File: src/rtl/mem_port_arbiter.sv
// Round-robin arbiter merging NUM_PORTS LC-3b style memory clients onto one memory port.
// One outstanding transaction; request fields are captured at grant and held until mem_resp.
module mem_port_arbiter #(
  parameter int unsigned NUM_PORTS  = 2,
  parameter int unsigned ADDR_WIDTH = 16,
  parameter int unsigned DATA_WIDTH = 16,
  localparam int unsigned MASK_WIDTH = DATA_WIDTH / 8,
  localparam int unsigned IDX_WIDTH  = $clog2(NUM_PORTS)
) (
  input  logic                             clk,
  input  logic                             rst_n,
  input  logic [NUM_PORTS-1:0]             cli_read,
  input  logic [NUM_PORTS-1:0]             cli_write,
  input  logic [NUM_PORTS*ADDR_WIDTH-1:0]  cli_address,
  input  logic [NUM_PORTS*DATA_WIDTH-1:0]  cli_wdata,
  input  logic [NUM_PORTS*MASK_WIDTH-1:0]  cli_byte_enable,
  output logic [NUM_PORTS-1:0]             cli_resp,
  output logic [DATA_WIDTH-1:0]            cli_rdata,
  output logic                             mem_read,
  output logic                             mem_write,
  output logic [ADDR_WIDTH-1:0]            mem_address,
  output logic [DATA_WIDTH-1:0]            mem_wdata,
  output logic [MASK_WIDTH-1:0]            mem_byte_enable,
  input  logic                             mem_resp,
  input  logic [DATA_WIDTH-1:0]            mem_rdata,
  output logic [IDX_WIDTH-1:0]             grant_idx,
  output logic                             protocol_err
);

  typedef enum logic [0:0] {StIdle, StBusy} state_e;

  state_e                r_state, w_state_d;
  logic                  r_mem_read, w_mem_read_d;
  logic                  r_mem_write, w_mem_write_d;
  logic [ADDR_WIDTH-1:0] r_mem_address, w_mem_address_d;
  logic [DATA_WIDTH-1:0] r_mem_wdata, w_mem_wdata_d;
  logic [MASK_WIDTH-1:0] r_mem_be, w_mem_be_d;
  logic [IDX_WIDTH-1:0]  r_grant_idx, w_grant_idx_d;
  logic                  r_protocol_err, w_protocol_err_d;

  logic [NUM_PORTS-1:0]  w_req;
  logic                  w_any_req;
  logic [IDX_WIDTH-1:0]  w_winner;
  logic [IDX_WIDTH-1:0]  w_sel;
  logic [31:0]           w_sum;
  logic                  w_sel_rd;
  logic                  w_sel_wr;
  logic [ADDR_WIDTH-1:0] w_sel_addr;
  logic [DATA_WIDTH-1:0] w_sel_wdata;
  logic [MASK_WIDTH-1:0] w_sel_be;

  // Scan starts one past the last grant so the most recent winner has lowest priority.
  always_comb begin
    w_req     = cli_read | cli_write;
    w_any_req = 1'b0;
    w_winner  = r_grant_idx;
    w_sum     = '0;
    w_sel     = '0;
    for (int unsigned k = 1; k <= NUM_PORTS; k++) begin
      w_sum = 32'(r_grant_idx) + k;
      w_sel = IDX_WIDTH'(w_sum % NUM_PORTS);
      if (!w_any_req && w_req[w_sel]) begin
        w_any_req = 1'b1;
        w_winner  = w_sel;
      end
    end
  end

  always_comb begin
    w_sel_rd    = 1'b0;
    w_sel_wr    = 1'b0;
    w_sel_addr  = '0;
    w_sel_wdata = '0;
    w_sel_be    = '0;
    for (int unsigned i = 0; i < NUM_PORTS; i++) begin
      if (w_winner == IDX_WIDTH'(i)) begin
        w_sel_rd    = cli_read[i];
        w_sel_wr    = cli_write[i];
        w_sel_addr  = cli_address[i*ADDR_WIDTH +: ADDR_WIDTH];
        w_sel_wdata = cli_wdata[i*DATA_WIDTH +: DATA_WIDTH];
        w_sel_be    = cli_byte_enable[i*MASK_WIDTH +: MASK_WIDTH];
      end
    end
  end

  always_comb begin
    w_state_d        = r_state;
    w_mem_read_d     = r_mem_read;
    w_mem_write_d    = r_mem_write;
    w_mem_address_d  = r_mem_address;
    w_mem_wdata_d    = r_mem_wdata;
    w_mem_be_d       = r_mem_be;
    w_grant_idx_d    = r_grant_idx;
    w_protocol_err_d = r_protocol_err;
    case (r_state)
      StIdle: begin
        if (w_any_req) begin
          w_state_d       = StBusy;
          w_mem_address_d = w_sel_addr;
          w_mem_wdata_d   = w_sel_wdata;
          w_mem_be_d      = w_sel_be;
          w_grant_idx_d   = w_winner;
          // A simultaneous read+write is resolved as a write and flagged.
          w_mem_write_d   = w_sel_wr;
          w_mem_read_d    = w_sel_rd & ~w_sel_wr;
          if (w_sel_rd && w_sel_wr) begin
            w_protocol_err_d = 1'b1;
          end
        end
      end
      StBusy: begin
        if (mem_resp) begin
          w_state_d     = StIdle;
          w_mem_read_d  = 1'b0;
          w_mem_write_d = 1'b0;
        end
      end
    endcase
  end

  always_ff @(posedge clk or negedge rst_n) begin
    if (!rst_n) begin
      r_state        <= StIdle;
      r_mem_read     <= 1'b0;
      r_mem_write    <= 1'b0;
      r_mem_address  <= '0;
      r_mem_wdata    <= '0;
      r_mem_be       <= '0;
      r_grant_idx    <= IDX_WIDTH'(NUM_PORTS - 1);
      r_protocol_err <= 1'b0;
    end else begin
      r_state        <= w_state_d;
      r_mem_read     <= w_mem_read_d;
      r_mem_write    <= w_mem_write_d;
      r_mem_address  <= w_mem_address_d;
      r_mem_wdata    <= w_mem_wdata_d;
      r_mem_be       <= w_mem_be_d;
      r_grant_idx    <= w_grant_idx_d;
      r_protocol_err <= w_protocol_err_d;
    end
  end

  always_comb begin
    cli_resp = '0;
    if (r_state == StBusy && mem_resp) begin
      for (int unsigned i = 0; i < NUM_PORTS; i++) begin
        cli_resp[i] = (r_grant_idx == IDX_WIDTH'(i));
      end
    end
  end

  assign cli_rdata       = mem_rdata;
  assign mem_read        = r_mem_read;
  assign mem_write       = r_mem_write;
  assign mem_address     = r_mem_address;
  assign mem_wdata       = r_mem_wdata;
  assign mem_byte_enable = r_mem_be;
  assign grant_idx       = r_grant_idx;
  assign protocol_err    = r_protocol_err;

endmodule

File: config.mk
export PLATFORM = asap7
export DESIGN_NAME = mem_port_arbiter
export DESIGN_NICKNAME = d
export VERILOG_FILES = /design/src/rtl/mem_port_arbiter.sv
export SDC_FILE = /design/constraint.sdc
export NUM_CORES = 1
export LEC_CHECK = 0
export ABC_AREA = 1
export BUFFER_PORTS_ARGS = -buffer_cell BUFx2_ASAP7_75t_R
export CORE_MARGIN = 1.5
export CORE_UTILIZATION = 48
export CORNER = BC
export DETAILED_ROUTE_END_ITERATION = 12
export GPL_TIMING_DRIVEN = 1
export PLACE_DENSITY = 0.84
export SETUP_SLACK_MARGIN = 40.0
export SLEW_MARGIN = 20
export SYNTH_ARGS = -nofsm -noshare
export SYNTH_HDL_FRONTEND = slang
export SYNTH_SLANG_ARGS = --single-unit
File: constraint.sdc
# times in ps, capacitances in fF
create_clock -name clk -period 220 [get_ports clk]
set_input_delay 11 -clock clk [delete_from_list [all_inputs] [get_ports clk]]
set_output_delay 11 -clock clk [all_outputs]
set_load 1 [all_outputs]
# After elaboration in Yosys (flattened, before gate mapping)
# Cells that the tools add are included.
[word_totals]
out_inout_bits = 56
ff_bits = 39
[classes]
mux = 22
reduce_logical = 7
addsub = 2
order_cmp = 2
n_bitwise = 5
eq_ne = 2
[op_table]
columns = ["cell", "n"]
rows = [
  ["16-bit two-way mux", 2],
  ["1-bit two-way mux", 15],
  ["1-bit one-hot mux with 2 select lines", 3],
  ["1-bit by 2-bit < comparator with 1-bit output, second input constant", 2],
  ["2-bit two-way mux", 2],
  ["2-bit != test, second input constant", 2],
  ["2-bit AND reduction", 2],
  ["1-bit logical AND", 3],
  ["1-bit NOT", 3],
  ["3-bit AND reduction", 1],
  ["1-bit adder, second input constant", 2],
  ["2-bit OR", 1],
  ["1-bit bitwise AND", 1],
  ["1-bit zero test", 1],
]

# Depth between registers and ports, before layout
# Gate-level depths: netlist of run 1.
[depth]
ltp_word = 12
ltp_mapped = 7
mapped_depth_nobuf = 6

# Worst setup path after synthesis of run 1
# OpenSTA, ideal clock, no wires.
[synth_timing]
path_type = "register to register"
start = "register r_grant_idx (netlist: grant_idx)"
end = "register r_mem_address[0] (netlist: mem_address[0])"
path_buffers = 1
required_time_ps = 204.9
path_slack_ps = 45.8
t_arrival_ps = 159.1
path_stages_with_launch = 7
period_less_slack_ps = 174.2
path_cell_list = "DFFASRHQNx1 -> INVx3 -> OAI21x1 -> NAND2x2 -> BUFx3 -> NOR2x1 -> OAI21x1"
[synth_between]
elab_chain_len = 8
[synth_lines]
columns = ["item", "line_no", "rtl"]
rows = [
  ["start: declaration", "38", "logic [IDX_WIDTH-1:0] r_grant_idx, w_grant_idx_d;"],
  ["start signal: assignment", "129", "r_grant_idx <= IDX_WIDTH'(NUM_PORTS - 1);"],
  ["start signal: assignment", "138", "r_grant_idx <= w_grant_idx_d;"],
  ["1-bit adder", "60", "w_sum = 32'(r_grant_idx) + k;"],
  ["1-bit two-way mux (not written as such) (2 in series)", "62", "if (!w_any_req && w_req[w_sel]) begin"],
  ["1-bit two-way mux", "62", ""],
  ["1-bit zero test", "62", ""],
  ["1-bit logical AND", "62", ""],
  ["1-bit two-way mux", "62", ""],
  ["16-bit two-way mux or 2-bit AND reduction (tied branches)", "--", ""],
  ["end signal: assignment", "135", "r_mem_address <= w_mem_address_d;"],
  ["end: declaration", "35", "logic [ADDR_WIDTH-1:0] r_mem_address, w_mem_address_d;"],
]
# Several ways; a longest one is shown, not always the timed one. The select of a mux whose other input is x is not followed.
# A chain may end at the register's enable or synchronous reset.

# Final worst setup path of run 1
[layout_timing]
start = "register r_grant_idx (netlist: grant_idx)"
end = "register r_mem_wdata[4] (netlist: mem_wdata[4])"
[layout_between]
elab_chain_len = 8
[layout_lines]
columns = ["item", "line_no", "rtl"]
rows = [
  ["1-bit adder", "60", ""],
  ["1-bit two-way mux (not written as such) (2 in series)", "62", ""],
  ["1-bit two-way mux", "62", ""],
  ["1-bit zero test", "62", ""],
  ["1-bit logical AND", "62", ""],
  ["1-bit two-way mux", "62", ""],
  ["16-bit two-way mux or 2-bit AND reduction (tied branches)", "--", ""],
  ["end signal: assignment", "136", "r_mem_wdata <= w_mem_wdata_d;"],
  ["end: declaration", "36", "logic [DATA_WIDTH-1:0] r_mem_wdata, w_mem_wdata_d;"],
]
# Several ways; a longest one is shown, not always the timed one. The select of a mux whose other input is x is not followed.

==> results of run 1 <==
-- worst paths after layout --
kind                                                  to                     start  depth (start not counted)
worst max-delay path            mem_wdata[4]$_DFFE_PN0P_     grant_idx$_DFFE_PN1P_                          7
worst min-delay path                   r_state$_DFF_PN0_                  mem_resp                          4
worst max register to register  mem_wdata[4]$_DFFE_PN0P_     grant_idx$_DFFE_PN1P_                          7
worst min register to register  protocol_err$_DFFE_PN0P_  protocol_err$_DFFE_PN0P_                          1
max in group asynchronous          grant_idx$_DFFE_PN1P_                     rst_n                          4
min in group asynchronous              r_state$_DFF_PN0_                     rst_n                          4
-- registers in the layout (all words and copies together), names as in the netlist --
name and cells:
grant_idx 1, mem_address 16, mem_byte_enable 2, mem_read 1, mem_wdata 16, mem_write 1
protocol_err 1, r_state 1
-- cell families (layout without fill, tap and decap cells) --
group                  Yosys count  after routing  synth area share
and+or+nand+nor                 48             48             0.117
other                            1             39           0.00120
DFF                             39             39             0.405
AOI/OAI and AO/OA              113            113             0.332
buffers and inverters           77            330             0.146
-- routing by layer --
layer	wire (µm)	share of wire	up-vias	track usage
M5	74	0.065	4	0.0398
M2	354	0.31	1910	0.182
M6	0	0	0	0.000919
M4	136	0.12	93	0.0330
M7	0	0	-	0
M3	569	0.50	312	0.174
M1	-	-	1411	-
-- where the power goes --
| group | internal, mW | switching (mW) | total (mW) |
|---|---|---|---|
| Sequential | 0.463 | 0.0846 | 0.548 |
| Clock | 0.0773 | 0.0879 | 0.165 |
| Combinational | 0.529 | 0.640 | 1.17 |
-- synth_stat cells, drive strengths merged --
cell and n:
AND2 2, AND3 2, AO21 36, AOI21 3
BUF 33, DFFASRHQN 39, INV 44, NAND2 6
NOR2 38, OAI21 74, TIEHI 1
-- layout make-up --
class,count,share of cell area
clock buffers,8,0.0135
inverters,44,0.0354
multi-input cells,161,0.280
flip-flops and latches,39,0.253
well taps,62,0.0309
tie cells,39,0.0292
repair buffers,277,0.357
repair inverters,1,0.00150
-- tightest hold or removal path: cells and delay by family --
family / cells / cell delay, ps
AOI/OAI and AO/OA: 1 / 15
buffers and inverters: 3 / 31
-- per-stage QoR --
stage | power [mW] | cells | hold slack, ps | area [µm²]
2_1_floorplan | 1.38 | 316 | -14.8 | 38.2
3_3_place_gp | 1.55 | 466 | 20.0 | 45.8
3_5_place_dp | 1.57 | 466 | 20.3 | 45.8
4_1_cts | 1.79 | 578 | -16.0 | 54.4
5_1_grt | 1.95 | 631 | 0.821 | 58.5
6_report | 1.88 | 631 | 2.55 | 58.5
-- placed cells by master, fill, tap and decap left out, types with 2 or more instances in the layout --
master and n:
NAND2x1 5, BUFx8 2, INVx1 41, OAI21x1 74, NOR2x1 38, BUFx2 263
BUFx6f 4, AND3x1 2, BUFx3 14, TIEHIx1 39, AND2x2 2, AOI21x1 3
DFFASRHQNx1 39, AO21x1 36
-- what timing repair did --
action	4_1_cts	5_1_grt
setup endpoints to repair	40	37
cloned	0	3
endpoints found under the hold margin	54	20
setup buffers	2	10
hold buffers	102	40
pin swaps	1	1
gates resized for setup	8	2
==> results.sh, run 1 <==
export IMPL_syn_avg_cell_area_um2=0.131
export IMPL_grt_max_degree=39
export IMPL_slowest_stage="DFFASRHQNx1"
export IMPL_fillers=335
export IMPL_setup_ws_ps=43.1
export IMPL_min_period_over_period=0.804
export IMPL_utilization=0.804
export IMPL_cp_required_ps=246
export IMPL_skew_ps=3.98
export IMPL_synthCells=278
export IMPL_crit_path_start_kind="flip-flop"
export IMPL_cp_max_fo=18
export IMPL_crit_path_end_kind="flip-flop"
export IMPL_synth_cell_types=17
export IMPL_gp_congestion=0.517
export IMPL_r2r_slack_ps=43
export IMPL_arrival_ps=203
export IMPL_fmax_ghz=5.65
export IMPL_crit_path_max_incr_delay_ps=59
export IMPL_vias=3730
export IMPL_cts_buffers=5
export IMPL_leakage_nw=27.2
export IMPL_yosysWarnings=1
export IMPL_final_antenna_net_count=0
export IMPL_dp_slack_ps=25.1
export IMPL_irDropWorstVdd_uv=9500
export IMPL_synth_top_cell_area_share=0.405
export IMPL_multi_input_area_um2=16.4
export IMPL_die_w_um=11.7
export IMPL_tightest_slew_ps=78.6
export IMPL_insertion_delay_ps=39
export IMPL_grt_usage=0.0876
export IMPL_ys_seq_area_frac=0.405
export IMPL_core_um2=72.8
export IMPL_setup_violations=0
export IMPL_drt_wl_total_um=1140
export IMPL_drt_pass1_iterations=2
export IMPL_ys_ff_latch=39
export IMPL_critPathKind="reg2reg"
export IMPL_io_pin_count=147
export IMPL_synth_area_leader_cell="DFFASRHQNx1"
export IMPL_rsz0062_at_grt="true"
export IMPL_syn2layout_area_growth_pct=60.1
export IMPL_start_util=0.502
export IMPL_seq_area_um2=14.8
export IMPL_cts_path_max_buffers=2
export IMPL_crit_buf_inv=3
export IMPL_dp_hpwl_um=678
export IMPL_initialDrtViolationCount=69
export IMPL_p_per_area_nw_per_um2=32200
export IMPL_critPathMostFrequentCell="OAI21x1"
export IMPL_wire_per_inst_um=1.80
export IMPL_overflow=0
export IMPL_worstPathCellList="NAND2x1 > NAND2x2 > BUFx3 > BUFx6f > INVx8 > OAI21x1 > OAI21x1"
export IMPL_clk_pin_slew_ps=29
export IMPL_drive_gt1_frac=0.513
export IMPL_antenna_cells=0
export IMPL_grt_pass1_vias=3417
export IMPL_io_buffers=114
export IMPL_tritoncts="done"
export IMPL_die_h_um=11.7
export IMPL_synth_area_top_cells="DFFASRHQNx1, OAI21x1, NOR2x1"
export IMPL_worst_hold_path_type="in2reg"
export IMPL_cts_sinks=39
export IMPL_critical_path_top_delay_family="flip-flops"
export IMPL_viasPerCell=5.91
export IMPL_final_hold_viol_count=0
export IMPL_drv_slew=0
export IMPL_grt_first_pass_wirelength_um=1570
export IMPL_period_minus_slack_ps=177
export IMPL_fp_row_count=31
export IMPL_syn_area_um2=36.5
export IMPL_cts_root_buf="BUFx2"
export IMPL_cts_htree_levels=2
export IMPL_die_area_um2=137
export IMPL_nets=659
export IMPL_relSlewSlack=0.754
export IMPL_max_cap_violations=0
export IMPL_final_setup_tns_ps=0
export IMPL_outcome="completed"
export IMPL_drc=0
(Power assumes the default switching activity.)
==> run 2: changes to the inputs <==
- CORE_UTILIZATION: 48 -> 43
- PLACE_DENSITY: 0.84 -> 0.8
- clock period: 220 -> 160 ps (I/O delays scaled with it)
==> run 2 against run 1 <==
The run now ends with setup timing unresolved. Design area grew 5.1%. Non-clock buffer count is 21 higher. Clock skew decreased by 1.0 ps. Sequential power up 37%. Critical endpoint is now mem_address[5]$_DFFE_PN0P_. Combinational power grew 56%. First-iteration DRC count fell by 33%. Maximum frequency is 10% higher. Register-to-register slack worse by 44 ps. Worst hold slack worse by 0.62 ps. Core utilization decreased by 5.2 points. Count of clock-buffer cells in the layout fell by 1.
==> results.sh, run 2 (same netlist as run 1, synthesis figures left out) <==
export IMPL_outcome="finished with violations"
export IMPL_violations="setup timing"
export IMPL_overflow=0
export IMPL_start_util=0.447
export IMPL_layout_commonest_cell="BUFx2"
export IMPL_leakage_nw=30.2
export IMPL_crit_path_start_kind="flip-flop"
export IMPL_wire_per_inst_um=1.75
export IMPL_slowest_stage="DFFASRHQNx1"
export IMPL_layout_common_cells="BUFx2, OAI21x1, BUFx3"
export IMPL_intPower_mw=1.65
export IMPL_drt_pass1_iterations=2
export IMPL_min_period_over_period=1.01
export IMPL_worstPathCellList="NAND2x1 > NAND2x2 > INVx5 > BUFx12f > NOR2x1 > OAI21x1"
export IMPL_route_m4_wl_um=147
export IMPL_drc=0
export IMPL_max_cap_violations=0
export IMPL_period_minus_slack_ps=161
export IMPL_relSlewSlack=0.723
export IMPL_cp_required_ps=187
export IMPL_dp_slack_ps=4.85
export IMPL_tritoncts="done"
export IMPL_irDropWorstVdd_uv=11700
export IMPL_cts_htree_levels=2
export IMPL_syn2layout_area_growth_pct=68.2
export IMPL_die_w_um=12.2
export IMPL_setup_ws_ps=-0.810
export IMPL_die_h_um=12.2
export IMPL_fillers=336
export IMPL_setup_violations=4
export IMPL_grt_max_degree=36
export IMPL_critPathKind="reg2reg"
export IMPL_final_antenna_net_count=0
export IMPL_tightest_slew_ps=88.5
export IMPL_worst_hold_path_type="in2reg"
export IMPL_nets=679
export IMPL_clkPwrFrac=0.083
export IMPL_hold_ws_ps=1.93
export IMPL_dr_wl_m3_um=569
export IMPL_clk_pin_slew_ps=25
export IMPL_p_seq_frac=0.267
export IMPL_grt_pass1_vias=3546
export IMPL_crit_path_end_kind="flip-flop"
export IMPL_io_pin_count=147
export IMPL_crit_path_max_incr_delay_ps=55
export IMPL_io_buffers=114
export IMPL_vias=3799
export IMPL_dp_hpwl_um=718
export IMPL_antenna_cells=0
export IMPL_initialDrtViolationCount=46
export IMPL_drv_slew=0
export IMPL_grt_usage=0.0877
export IMPL_cp_max_fo=10
export IMPL_final_hold_viol_count=0
export IMPL_m2_length_um=346
export IMPL_multi_input_area_um2=16.5
export IMPL_cts_path_max_buffers=2
export IMPL_core_um2=81.8
export IMPL_p_sw_mw=1.15
export IMPL_seq_area_um2=14.8
export IMPL_die_area_um2=149
export IMPL_skew_ps=2.94
export IMPL_cts_sinks=39
export IMPL_insertion_delay_ps=39
export IMPL_swShare=0.410
export IMPL_p_per_area_nw_per_um2=45600
export IMPL_fp_row_count=33
export IMPL_grt_first_pass_wirelength_um=1720
export IMPL_fmax_ghz=6.22
export IMPL_viasPerCell=5.81
export IMPL_cts_root_buf="BUFx2"
export IMPL_stdcell_count=654
export IMPL_place_inst=481
export IMPL_drt_wl_total_um=1150
export IMPL_drive_gt1_frac=0.531
export IMPL_rsz0062_at_grt="true"
export IMPL_pwr_share_comb=0.649
export IMPL_arrival_ps=188
export IMPL_gp_congestion=0.540
export IMPL_cts_buffers=5
==> run 2: worst paths after layout <==
path                       slack, ps                     endpoint                         from  cells past startpoint
max                             -0.8   mem_address[5]$_DFFE_PN0P_        grant_idx$_DFFE_PN1P_                      6
min                                2     protocol_err$_DFFE_PN0P_                 cli_write[0]                      4
max reg2reg                     -0.8   mem_address[5]$_DFFE_PN0P_        grant_idx$_DFFE_PN1P_                      6
min reg2reg                       47  mem_address[11]$_DFFE_PN0P_  mem_address[11]$_DFFE_PN0P_                      2
max in group asynchronous        110    mem_wdata[12]$_DFFE_PN0P_                        rst_n                      5
min in group asynchronous          6        grant_idx$_DFFE_PN1P_                        rst_n                      5
==> run 2: metrics by stage <==
| step | power (mW) | util | area [µm²] | setup TNS [ps] |
|---|---|---|---|---|
| 3_3_place_gp | 2.24 | 0.577 | 47.2 | 0 |
| 3_5_place_dp | 2.26 | 0.577 | 47.2 | 0 |
| 6_report | 2.80 | 0.751 | 61.4 | -1.98 |
| 2_1_floorplan | 1.91 | - | 38.4 | -365 |
| 5_1_grt | 2.91 | 0.751 | 61.4 | -103 |
| 4_1_cts | 2.63 | 0.693 | 56.6 | 0 |
==> run 2: power by group through the flow <==
stage / sequential [mW] / combinational, mW / clock (mW)
after floorplan: 0.745 / 1.16 / 0
after global placement: 0.759 / 1.48 / 0
after detailed placement: 0.762 / 1.50 / 0
after CTS: 0.749 / 1.65 / 0.233
after global routing: 0.760 / 1.90 / 0.241
final: 0.749 / 1.82 / 0.234
==> run 2: layout make-up <==
type,count,share of cell area
timing repair buffer,298,0.386
clock buffer,7,0.0126
tap,66,0.0313
sequential,39,0.241
tie,39,0.0278
inverter,44,0.0335
multi-input combinational,161,0.269
==> run 2: repair_timing <==
action,in CTS,in global routing
gates resized for setup,13,26
hold endpoints to repair,64,23
pin swaps,1,1
setup buffers,4,13
hold buffers,102,45
cloned,2,0
setup endpoints to repair,43,70
==> run 2: layer usage <==
| metal | vias to the layer above | share of wire | track usage |
|---|---|---|---|
| M1 | 1450 | - | - |
| M2 | 1946 | 0.30 | 0.181 |
| M3 | 299 | 0.50 | 0.179 |
| M4 | 98 | 0.13 | 0.0324 |
| M5 | 6 | 0.070 | 0.0345 |
| M6 | 0 | 0 | 0.00126 |
| M7 | - | 0 | 0 |
==> run 2: critical path: cells and delay by family (launching register included) <==
family / cells / cell delay (ps)
flip-flops: 1 / 55
buffers and inverters: 2 / 29
AND/OR/NAND/NOR: 3 / 48
AO/OA/AOI/OAI: 1 / 10
